$ cat src/rtl/shift_left_sequential.sv
// Sequential left shifter: one bit per SHIFT cycle, result published with a one-cycle DONE pulse.
// Optional macro SHL_FAST_STEP_EN adds 4-bit strides while the remaining count is at least 4.
module shift_left_sequential #(
  parameter int WIDTH = 32,
  parameter int SW    = 5
) (
  input  logic             CLK,
  input  logic             RST,
  input  logic             START,
  input  logic [WIDTH-1:0] IN,
  input  logic [SW-1:0]    SHAMT,
  output logic             BUSY,
  output logic             DONE,
  output logic [WIDTH-1:0] OUT
);

  typedef enum logic [1:0] {
    IDLE  = 2'd0,
    SHIFT = 2'd1,
    FIN   = 2'd2
  } state_t;

  state_t           state_q, state_d;
  logic [WIDTH-1:0] work_q, work_d;
  logic [WIDTH-1:0] out_q, out_d;
  logic [SW-1:0]    cnt_q, cnt_d;

  always_comb begin
    state_d = state_q;
    work_d  = work_q;
    out_d   = out_q;
    cnt_d   = cnt_q;
    case (state_q)
      IDLE, FIN: begin
        // FIN accepts a new request so operations can run back to back.
        if (START) begin
          work_d  = IN;
          cnt_d   = SHAMT;
          state_d = SHIFT;
        end else begin
          state_d = IDLE;
        end
      end
      SHIFT: begin
        if (cnt_q == '0) begin
          out_d   = work_q;
          state_d = FIN;
        end else begin
`ifdef SHL_FAST_STEP_EN
          if (int'(cnt_q) >= 4) begin
            work_d = {work_q[WIDTH-5:0], 4'b0000};
            cnt_d  = cnt_q - SW'(4);
          end else begin
            work_d = {work_q[WIDTH-2:0], 1'b0};
            cnt_d  = cnt_q - SW'(1);
          end
`else
          work_d = {work_q[WIDTH-2:0], 1'b0};
          cnt_d  = cnt_q - SW'(1);
`endif
        end
      end
      default: state_d = IDLE;
    endcase
  end

  always_ff @(posedge CLK or posedge RST) begin
    if (RST) begin
      state_q <= IDLE;
      work_q  <= '0;
      out_q   <= '0;
      cnt_q   <= '0;
    end else begin
      state_q <= state_d;
      work_q  <= work_d;
      out_q   <= out_d;
      cnt_q   <= cnt_d;
    end
  end

  assign BUSY = (state_q == SHIFT);
  assign DONE = (state_q == FIN);
  assign OUT  = out_q;

endmodule

$ cat config.mk
export PLATFORM = ihp-sg13g2
export DESIGN_NAME = shift_left_sequential
export DESIGN_NICKNAME = d
export VERILOG_FILES = /design/src/rtl/shift_left_sequential.sv
export SDC_FILE = /design/constraint.sdc
export NUM_CORES = 1
export LEC_CHECK = 0
export BUFFER_PORTS_ARGS = -buffer_cell sg13g2_buf_2
export CORE_ASPECT_RATIO = 1.75
export CORE_UTILIZATION = 58
export DETAILED_ROUTE_END_ITERATION = 8
export HOLD_SLACK_MARGIN = 0.03
export PLACE_DENSITY = 0.92
export SLEW_MARGIN = 40
export SYNTH_ARGS = -nofsm -noshare
export SYNTH_HDL_FRONTEND = slang
export SYNTH_SLANG_ARGS = --single-unit
$ cat constraint.sdc
create_clock -name CLK -period 2.95 [get_ports CLK]
set_input_delay 0.1475 -clock CLK [delete_from_list [all_inputs] [get_ports CLK]]
set_output_delay 0.1475 -clock CLK [all_outputs]
set_load 0.02 [all_outputs]
After elaboration in Yosys (flattened, before gate mapping)
Cells that the tools add are included.
W data, S select, Z words.
- bits in registers: 71
- input port bits: 40
- output and inout bits: 34
- logic and storage cells: 25
- add/subtract/negate cells: 1
- eq/ne operators: 5
- muxes and demuxes: 9
- reductions and logical operators: 6
- operators with widths (kind ; number):
    $mux W32 ; 2
    $pmux W32 S2 ; 1
    $mux W5 ; 2
    $pmux W5 S2 ; 1
    $logic_not A5 Y1 ; 1
    $sub A5 B1 Y5 const B ; 1
    $ne A2 B2 Y1 const B ; 2
    $pmux W2 S2 ; 1
    $reduce_and A3 Y1 ; 1
    $eq A2 B1 Y1 const B ; 1
    $eq A2 B2 Y1 const B ; 1
    $logic_not A2 Y1 ; 1
    $mux W2 ; 1
    $ne A2 B1 Y1 const B ; 1
    $reduce_and A2 Y1 ; 1
    $reduce_bool A2 Y1 ; 1
    $reduce_or A2 Y1 ; 1
    $mux W1 ; 1

Depth between registers and ports, before layout
Gate-level depths: netlist (run 1).
- depth in word-level cells: 4
- depth in mapped cells: 7
- mapped depth without buffers: 5

Worst setup path after synthesis (run 1)
Ideal clock, no wire load.
- path type: flip-flop to flip-flop
- start point: reg state_q[1]
- end point: reg out_q[0], in the netlist OUT[0]
- library setup time: 0.119 ns
- arrival time: 0.813 ns
- data required time: 2.831 ns
- setup slack: 2.018 ns
- stages on the path, launching flop included: 7
- buffers on the path: 2
- clock period less this slack: 0.932 ns
- path through: dfrbpq_1 nand2b_2 inv_2 nand3_1 buf_4 buf_8 mux2_1
- cells in the longest elaborated chain, start to end: 2
- RTL lines (element ; line ; text):
    start, declared ; 23 ; state_t state_q, state_d;
    start signal, assigned ; 74 ; state_q <= state_d;
    $eq A2 B1 Y1 ; -- ;
    net BUSY ; 12 ; output logic BUSY,
    $reduce_and A2 Y1 (no source line) ; -- ;
    end signal, assigned ; 76 ; out_q <= out_d;
    end, declared ; 25 ; logic [WIDTH-1:0] out_q, out_d;
The timed path passes the listed nets, and every way through them passes these cells.
A chain may end at the register's enable or synchronous reset.

Final worst setup path (run 1)
- start point: reg cnt_q[1]
- end point: reg work_q[31]
- cells in the longest elaborated chain, start to end: 3
- RTL lines (element ; line ; text):
    start, declared ; 26 ; logic [SW-1:0] cnt_q, cnt_d;
    start signal, assigned ; 77 ; cnt_q <= cnt_d;
    $logic_not A5 Y1 ; 45 ; if (cnt_q == '0) begin
    $ne A2 B2 Y1 (no source line) ; -- ;
    $reduce_and A3 Y1 (no source line) ; -- ;
    end signal, assigned ; 75 ; work_q <= work_d;
    end, declared ; 24 ; logic [WIDTH-1:0] work_q, work_d;
Every way passes these cells.

==> flow_summary.json, run 1 <==
{
  "setup_tns_ns": 0,
  "finalWorstSetupSlack_ns": 1.48,
  "fin_crit_sh": 0.498,
  "core_region_area_um2": 9560,
  "maxCapViolCount": 0,
  "drive_gt1_frac": 0.213,
  "antenna_found_initial": 0,
  "worstMarginPinSlew_ns": 0.371,
  "synth.most_common_cell": "dfrbpq_1",
  "ys_seq_area_frac": 0.607,
  "route.vias.total": 2698,
  "initial_core_util": 0.599,
  "synth_area_leaders": "dfrbpq_1 (61%), mux2_1 (11%), nor3_1 (9.8%)",
  "final_area_um2": 7380,
  "final_net_count": 470,
  "die-height_um": 166,
  "grt_first_pass_wirelength_um": 18300,
  "clockRootBuffer": "buf_4",
  "synthCells": 292,
  "syn_area_um2": 5730,
  "min_path_type": "primary input to flip-flop",
  "crit_required_ns": 3.14,
  "top_layer": "Metal5",
  "fmax_mhz": 680,
  "avgSynthCellArea_um2": 19.6,
  "grt_max_degree": 17,
  "synthFlopType": "dfrbpq_1",
  "max-vdd-ir-drop_mv": 5.29,
  "cts_sinks": 71,
  "hold_buffers": 29,
  "cts_setup_buffers": 0,
  "yosysTopAreaCellShare": 0.607,
  "yosys.area.top_type": "dfrbpq_1",
  "grt-ovfl-total": 0,
  "n_antenna_cell": 0,
  "fillCellCount": 369,
  "dieWidth_um": 110,
  "violations": "fanout limit",
  "cp_max_fo": 8,
  "place_congestion": 0.492,
  "leakage_uw": 0.200,
  "cts_buffers": 17,
  "setup_violations": 0,
  "ys_warn_count": 1,
  "ys_ff_latch": 71,
  "rows": 34,
  "relSlewSlack": 0.852,
  "htreeDepth": 4,
  "rsz0062_at_grt": "no",
  "hold_viol": 0,
  "cts_tree": "built",
  "clk_pin_slew_worst_paths_ns": 0.03,
  "cp-end-kind": "flip-flop",
  "outcome": "finished with violations",
  "drv_slew": 0,
  "portBuffers": 73,
  "yosysUniqueCellTypes": 25,
  "route.metal3.wl_um": 4220,
  "grt_usage": 0.0925,
  "critPathKind": "flip-flop to flip-flop",
  "syn_nets": 332,
  "detail_route.wl_per_cell_um": 27.4,
  "syn2layout_area_growth_pct": 28.8,
  "wl_metal4_um": 711,
  "pin_count": 74,
  "nWellTaps": 0,
  "drt-metal2-wl_um": 7050,
  "hpwl_um": 8490,
  "finClkSkew_ns": 0.00742,
  "worstSetupStartpointType": "flip-flop",
  "cts_resized": 0,
  "drt-pass1-iter-count": 5,
  "p_per_area_nw_per_um2": 550,
  "dpl-instance-area_um2": 6430,
  "yosys-top-cells-count": "dfrbpq_1 (71), nor2_1 (67), nor3_1 (62), mux2_1 (36)",
  "first_global_vias": 2656,
  "route.detailed.drc": 0,
  "clockBufferDepth": 2,
  "first_iter_violations": 212,
  "clock_latency_ns": 0.34,
  "routed_via_density": 6.17,
  "ant_nets": 0,
  "cp.arrival_ns": 1.66,
  "pre_cts_slack_ns": 1.55,
  "finalCriticalPeriod_ns": 1.47,
  "drv_fanout": 1,
  "die_area_um2": 18300,
  "totalWireLength_um": 12000
}
==> path summary, 6_finish.rpt <==
kind	slack [ns]	to	cells past startpoint	start
setup / recovery	1.48	work_q[31]	6	cnt_q[1]
min in group asynchronous	0.14	OUT[20]	2	RST
hold reg to reg	0.32	OUT[4]	1	OUT[4]
hold / removal	0.03	work_q[15]	3	IN[15]
max in group asynchronous	2.03	OUT[1]	5	RST
setup reg to reg	1.48	work_q[31]	6	cnt_q[1]
==> stage by stage <==
| stage | utilization | hold slack [ns] | total power, uW | instances |
|---|---|---|---|---|
| after floorplan | - | 0.257 | 2940 | 292 |
| after global routing | 0.772 | 0.0323 | 4260 | 437 |
| after detailed placement | 0.672 | 0.310 | 3340 | 380 |
| after global placement | 0.672 | 0.305 | 3280 | 380 |
| final | 0.772 | 0.0284 | 4060 | 437 |
| after CTS | 0.768 | 0.0313 | 4050 | 435 |
==> power by group <==
part	total (uW)	internal, uW	switching, uW
Sequential	2210	1970	237
Clock	677	418	259
Combinational	1170	539	633
Total	4060	2930	1130
==> flip-flops by register name (all words and copies together) (netlist names) <==
name / flops
OUT: 32
work_q: 32
cnt_q: 5
state_q: 2
==> per-layer routing <==
metal / vias to the layer above / track usage
Metal2: 1215 / 0.270
Metal1: 1339 / -
Metal3: 142 / 0.114
Metal4: 2 / 0.00750
Metal5: - / 0
==> critical path: stages (launching register included) <==
cell and delay (ns):
dfrbpq_1 0.23, or3_1 0.19, o21ai_1 0.27, buf_1 0.23
buf_1 0.21, nor2_1 0.06, nor3_1 0.12
==> area by class of cell <==
cell class	instances	area (um2)	share of cell area
inverter	6	34.5	0.00467
clock buffer	17	392	0.0531
timing repair buffer	138	1420	0.192
sequential	71	3480	0.471
clock inverter	9	49.0	0.00664
multi-input combinational	196	2010	0.272
==> layout by cell type, fill, tap and decap left out, types with 3 or more instances in the layout <==
cell           Yosys  final
buf_1              7     34
o21ai_1            8      8
inv_1              5     14
buf_8              3     16
dlygate4sd3_1      0     31
dfrbpq_1          71     71
nand3_1            5      5
nor2_1            67     67
buf_2              8     73
mux2_1            36     36
a21oi_1            3      3
nor3_1            62     62
==> kinds of logic after synthesis <==
| kind of cell | Yosys count | synth area share |
|---|---|---|
| simple gates | 146 | 0.212 |
| mux | 36 | 0.114 |
| buf+inv | 25 | 0.0424 |
| flops | 71 | 0.607 |
| compound gates | 14 | 0.0241 |
No activity file was read; power rests on OpenSTA's default activity.
==> run 2: changes to the inputs <==
--- a/config.mk
+++ b/config.mk
@@ -7,10 +7,10 @@
 export LEC_CHECK = 0
 export BUFFER_PORTS_ARGS = -buffer_cell sg13g2_buf_2
 export CORE_ASPECT_RATIO = 1.75
-export CORE_UTILIZATION = 58
+export CORE_UTILIZATION = 49
 export DETAILED_ROUTE_END_ITERATION = 8
 export HOLD_SLACK_MARGIN = 0.03
-export PLACE_DENSITY = 0.92
+export PLACE_DENSITY = 0.84
 export SLEW_MARGIN = 40
 export SYNTH_ARGS = -nofsm -noshare
 export SYNTH_HDL_FRONTEND = slang
==> constraint.sdc (replaced) <==
create_clock -name CLK -period 1.32 [get_ports CLK]
set_input_delay 0.066 -clock CLK [delete_from_list [all_inputs] [get_ports CLK]]
set_output_delay 0.066 -clock CLK [all_outputs]
set_load 0.02 [all_outputs]
==> run 2 against run 1 <==
Net effect: count of clock-buffer cells in the layout is the same; register-to-register slack got worse by 1.4 ns; setup slack lost 1.4 ns; critical path type unchanged; cell area is 6.8% higher; critical endpoint is now OUT[14]; via count down 0.37%; sequential cell count stayed put; the flow still finishes with violations (fanout limit).
==> flow_summary.json, run 2 (same netlist as run 1, synthesis figures left out) <==
{
  "finalPower_uw": 10200,
  "clk_pin_slew_worst_paths_ns": 0.03,
  "hpwl_um": 8830,
  "syn2layout_area_growth_pct": 37.5,
  "violations": "fanout limit",
  "routed_via_density": 6.04,
  "grt-ovfl-total": 0,
  "min_from": "IN[11]",
  "grt_max_degree": 17,
  "wl_metal4_um": 872,
  "setup_violations": 0,
  "final_net_count": 478,
  "drv_fanout": 1,
  "finalCriticalPeriod_ns": 1.21,
  "r2r_slack_ns": 0.11,
  "r2r-end": "OUT[14]",
  "worstMarginPinSlew_ns": 0.268,
  "place_congestion": 0.494,
  "initial_core_util": 0.505,
  "grt_usage": 0.0875,
  "crit_required_ns": 1.49,
  "min_path_type": "primary input to flip-flop",
  "first_iter_violations": 235,
  "route.vias.total": 2688,
  "p_per_area_nw_per_um2": 1300,
  "dpl-instance-area_um2": 6510,
  "route.metal3.wl_um": 4210,
  "first_global_vias": 2724,
  "final_cell_mix": "buf_2 (80), dfrbpq_1 (71), nor2_1 (67)",
  "clockRootBuffer": "buf_8",
  "rsz0062_at_grt": "no",
  "outcome": "finished with violations",
  "fin_crit_sh": 0.914,
  "worstSetupStartpointType": "flip-flop",
  "pin_count": 74,
  "htreeDepth": 4,
  "cts_buffers": 17,
  "detail_route.wl_per_cell_um": 27.8,
  "cp.arrival_ns": 1.37,
  "finClkSkew_ns": 0.00757,
  "timing.rr.start": "cnt_q[1]",
  "final_area_um2": 7880,
  "cp_max_fo": 8,
  "dieWidth_um": 117,
  "fin_util": 0.694,
  "die_area_um2": 20800,
  "hold_viol": 0,
  "cts_setup_buffers": 0,
  "drv_slew": 0,
  "nWellTaps": 0,
  "fmax_mhz": 829,
  "clockBufferDepth": 2,
  "cts_sinks": 71,
  "max-vdd-ir-drop_mv": 8.58,
  "fillCellCount": 487,
  "clock_latency_ns": 0.29,
  "drt-metal2-wl_um": 7300,
  "r2r_cells": 5,
  "drive_gt1_frac": 0.240,
  "totalWireLength_um": 12400,
  "drt-pass1-iter-count": 4,
  "n_antenna_cell": 0,
  "portBuffers": 73,
  "die-height_um": 178,
  "cp-end-kind": "flip-flop",
  "grt_first_pass_wirelength_um": 19400,
  "maxCapViolCount": 0,
  "relSlewSlack": 0.893,
  "hold_slack_ns": 0.0473,
  "route.detailed.drc": 0,
  "critPathKind": "flip-flop to flip-flop",
  "final_common_cell": "buf_2",
  "whs_endpoint": "work_q[11]",
  "core_region_area_um2": 11300,
  "antenna_found_initial": 0,
  "rows": 37,
  "setup_tns_ns": 0,
  "ant_nets": 0,
  "whs_path_depth": 3,
  "cts_tree": "built",
  "leakage_uw": 0.290
}
[run 2: cell count changes in the layout (fill, tap and decap cells not counted)]
cell,previous run,this run
buf_1,34,27
inv_1,14,13
buf_2,73,80
a21oi_1,3,2
a21oi_2,0,1
dlygate4sd3_1,31,34
buf_8,16,1
inv_2,1,2
buf_4,1,5
buf_16,0,16
[run 2: power by group]
group | internal [uW] | switching (uW)
sequential | 4410 | 510
combinational | 1280 | 1430
clock | 1830 | 755
total | 7530 | 2690
[run 2: final cells by class]
cell class,count,area [um2],share of cell area
flip-flops and latches,71,3480,0.442
repair buffers,146,1550,0.197
multi-input cells,196,2010,0.256
clock buffers,17,749,0.0951
inverters,6,36.3,0.00461
clock inverters,9,49.0,0.00622
[run 2: metal layers]
layer | global-route usage | vias up | share of wire
Metal4 | 0.00839 | 0 | 0.070
Metal1 | - | 1358 | -
Metal2 | 0.266 | 1236 | 0.59
Metal3 | 0.101 | 94 | 0.34
Metal5 | 0 | - | 0
[run 2: how the worst max path moves through the flow]
stage / start / depth (start not counted) / to
after floorplan: state_q[1] / 6 / OUT[0]
after global placement: cnt_q[1] / 6 / work_q[10]
after detailed placement: cnt_q[1] / 6 / work_q[20]
after CTS: cnt_q[1] / 6 / work_q[10]
after global routing: cnt_q[1] / 5 / OUT[14]
final: cnt_q[1] / 5 / OUT[14]
[run 2: per-stage QoR]
stage / setup WS, ns / cells
2_1_floorplan: 0.388 / 292
3_3_place_gp: 0.162 / 385
3_5_place_dp: 0.101 / 385
4_1_cts: 0.0938 / 445
5_1_grt: 0.00550 / 445
6_report: 0.114 / 445
[run 2: worst max-delay path, stage by stage, from the launching register on]
cell and delay, ns:
dfrbpq_1 0.23, nor3_2 0.22, nand3_1 0.20, buf_4 0.16
buf_4 0.12, mux2_1 0.16
[run 2: timing repair]
item | CTS | global route
gates resized for setup | 0 | 3
hold buffers | 34 | 0
endpoints found under the setup margin | 0 | 14
hold endpoints to repair | 37 | 0
==> run 3: changes to the inputs <==
--- a/config.mk
+++ b/config.mk
@@ -11,6 +11,7 @@
 export DETAILED_ROUTE_END_ITERATION = 8
 export HOLD_SLACK_MARGIN = 0.03
 export PLACE_DENSITY = 0.84
+export RECOVER_POWER = 100
 export SLEW_MARGIN = 40
 export SYNTH_ARGS = -nofsm -noshare
 export SYNTH_HDL_FRONTEND = slang
==> run 3 against run 2 <==
Net effect: the flow still finishes with violations (fanout limit); maximum frequency decreased by 1.3%; critical path depth unchanged; cell area decreased by 0.90%; sequential share of layout area increased by 0.40 points; final cell count unchanged; sequential cell count unchanged; combinational power decreased by 3%; highest routed layer unchanged.
==> flow_summary.json, run 3 (same netlist as run 1, synthesis figures left out) <==
{
  "clockBufferDepth": 2,
  "cp_max_fo": 8,
  "grt-ovfl-total": 0,
  "crit_required_ns": 1.48,
  "max-vdd-ir-drop_mv": 9.68,
  "worstMarginPinSlew_ns": 0.281,
  "path_buf_inv": 2,
  "fmax_mhz": 818,
  "path_cells": "nor3_2, nand3_1, buf_4, buf_4, mux2_1",
  "wl_metal4_um": 598,
  "detail_route.wl_per_cell_um": 27.8,
  "grt_max_degree": 17,
  "ff_latch_area_um2": 3480,
  "setup_violations": 0,
  "final_common_cell": "dfrbpq_1",
  "die_area_um2": 20800,
  "slowest_stage": "dfrbpq_1",
  "r2r_slack_ns": 0.1,
  "worstSetupStartpointType": "flip-flop",
  "outcome": "finished with violations",
  "r2r-end": "OUT[14]",
  "clockRootBuffer": "buf_8",
  "hold_slack_ns": 0.0491,
  "critical_path.max_stage_delay_ns": 0.23,
  "final_cell_mix": "dfrbpq_1 (71), nor2_1 (67), nor3_1 (62), buf_1 (62), buf_2 (46)",
  "timing.rr.start": "cnt_q[1]",
  "grt_usage": 0.0875,
  "drive_gt1_frac": 0.160,
  "hpwl_um": 8830,
  "initial_core_util": 0.505,
  "cp.arrival_ns": 1.39,
  "totalWireLength_um": 12400,
  "rsz0062_at_grt": "no",
  "multiInputGateArea_um2": 2010,
  "finClkSkew_ns": 0.00651,
  "fin_crit_sh": 0.926,
  "nWellTaps": 0,
  "cts_buffers": 17,
  "p_per_area_nw_per_um2": 1300,
  "critPathKind": "flip-flop to flip-flop",
  "first_global_vias": 2724,
  "route.vias.total": 2690,
  "top_layer": "Metal4",
  "core_region_area_um2": 11300,
  "cp_top_family": "simple AND/OR/NAND/NOR gates",
  "drt-metal2-wl_um": 7550,
  "first_iter_violations": 253,
  "cts_sinks": 71,
  "die-height_um": 178,
  "dieWidth_um": 117,
  "route.detailed.drc": 0,
  "rows": 37,
  "grt_first_pass_wirelength_um": 19400,
  "antenna_found_initial": 0,
  "htreeDepth": 4,
  "drv_fanout": 1,
  "final_net_count": 478,
  "cp-end-kind": "flip-flop",
  "drv_slew": 0,
  "drt-pass1-iter-count": 4,
  "leakage_uw": 0.290,
  "syn2layout_area_growth_pct": 36.2,
  "final_area_um2": 7810,
  "place_congestion": 0.494,
  "fillCellCount": 510,
  "violations": "fanout limit",
  "min_path_type": "primary input to flip-flop",
  "pin_count": 74,
  "route.metal3.wl_um": 4220,
  "setup_tns_ns": 0,
  "cp_common_cell": "buf_4",
  "cts_setup_buffers": 0,
  "whs_path_depth": 3,
  "r2r_cells": 5,
  "clock_latency_ns": 0.29,
  "ant_nets": 0,
  "min_from": "IN[11]",
  "cts_tree": "built",
  "finalPower_uw": 10100,
  "clk_pin_slew_worst_paths_ns": 0.03,
  "maxCapViolCount": 0,
  "portBuffers": 73,
  "hold_viol": 0,
  "dpl-instance-area_um2": 6510,
  "whs_endpoint": "work_q[11]",
  "routed_via_density": 6.04,
  "relSlewSlack": 0.888,
  "n_antenna_cell": 0,
  "finalCriticalPeriod_ns": 1.22
}
## run 3: how the worst max path moves through the flow
stage / from / end / slack (ns) / cells past startpoint
floorplan: state_q[1] / OUT[0] / 0.39 / 6
global placement: cnt_q[1] / work_q[10] / 0.16 / 6
detailed placement: cnt_q[1] / work_q[20] / 0.10 / 6
CTS: cnt_q[1] / work_q[10] / 0.09 / 6
global route: cnt_q[1] / OUT[14] / 0.006 / 5
finish: cnt_q[1] / OUT[14] / 0.1 / 5
## run 3: repair_timing
item | in CTS | in global routing
endpoints found under the setup margin | 0 | 14
gates resized for setup | 0 | 3
endpoints found under the hold margin | 37 | 0
hold buffers | 34 | 0
## run 3: per-stage QoR
stage | worst slack, ns | std cells | util
detailed placement | 0.101 | 385 | 0.574
floorplan | 0.388 | 292 | -
finish | 0.0982 | 445 | 0.688
global route | 0.00550 | 445 | 0.688
global placement | 0.162 | 385 | 0.574
CTS | 0.0938 | 445 | 0.693
## run 3: per-layer routing
metal / vias to the layer above / GRT usage
Metal5: - / 0
Metal4: 0 / 0.00839
Metal3: 82 / 0.101
Metal2: 1251 / 0.266
Metal1: 1357 / -
## run 3: where the power goes
part	switching, uW	internal, uW
clock	758	1830
combinational	1440	1190
sequential	504	4410
total	2700	7430
## run 3: worst reg2reg max path: stages, from the launching register on
cell	delay, ns
dfrbpq_1	0.23
nor3_2	0.22
nand3_1	0.20
buf_4	0.16
buf_4	0.12
mux2_1	0.16
## run 3: area by class of cell
class / instances / area share
inverter: 6 / 0.00442
timing repair buffer: 146 / 0.190
clock inverter: 9 / 0.00628
multi-input combinational: 196 / 0.258
clock buffer: 17 / 0.0960
sequential: 71 / 0.446
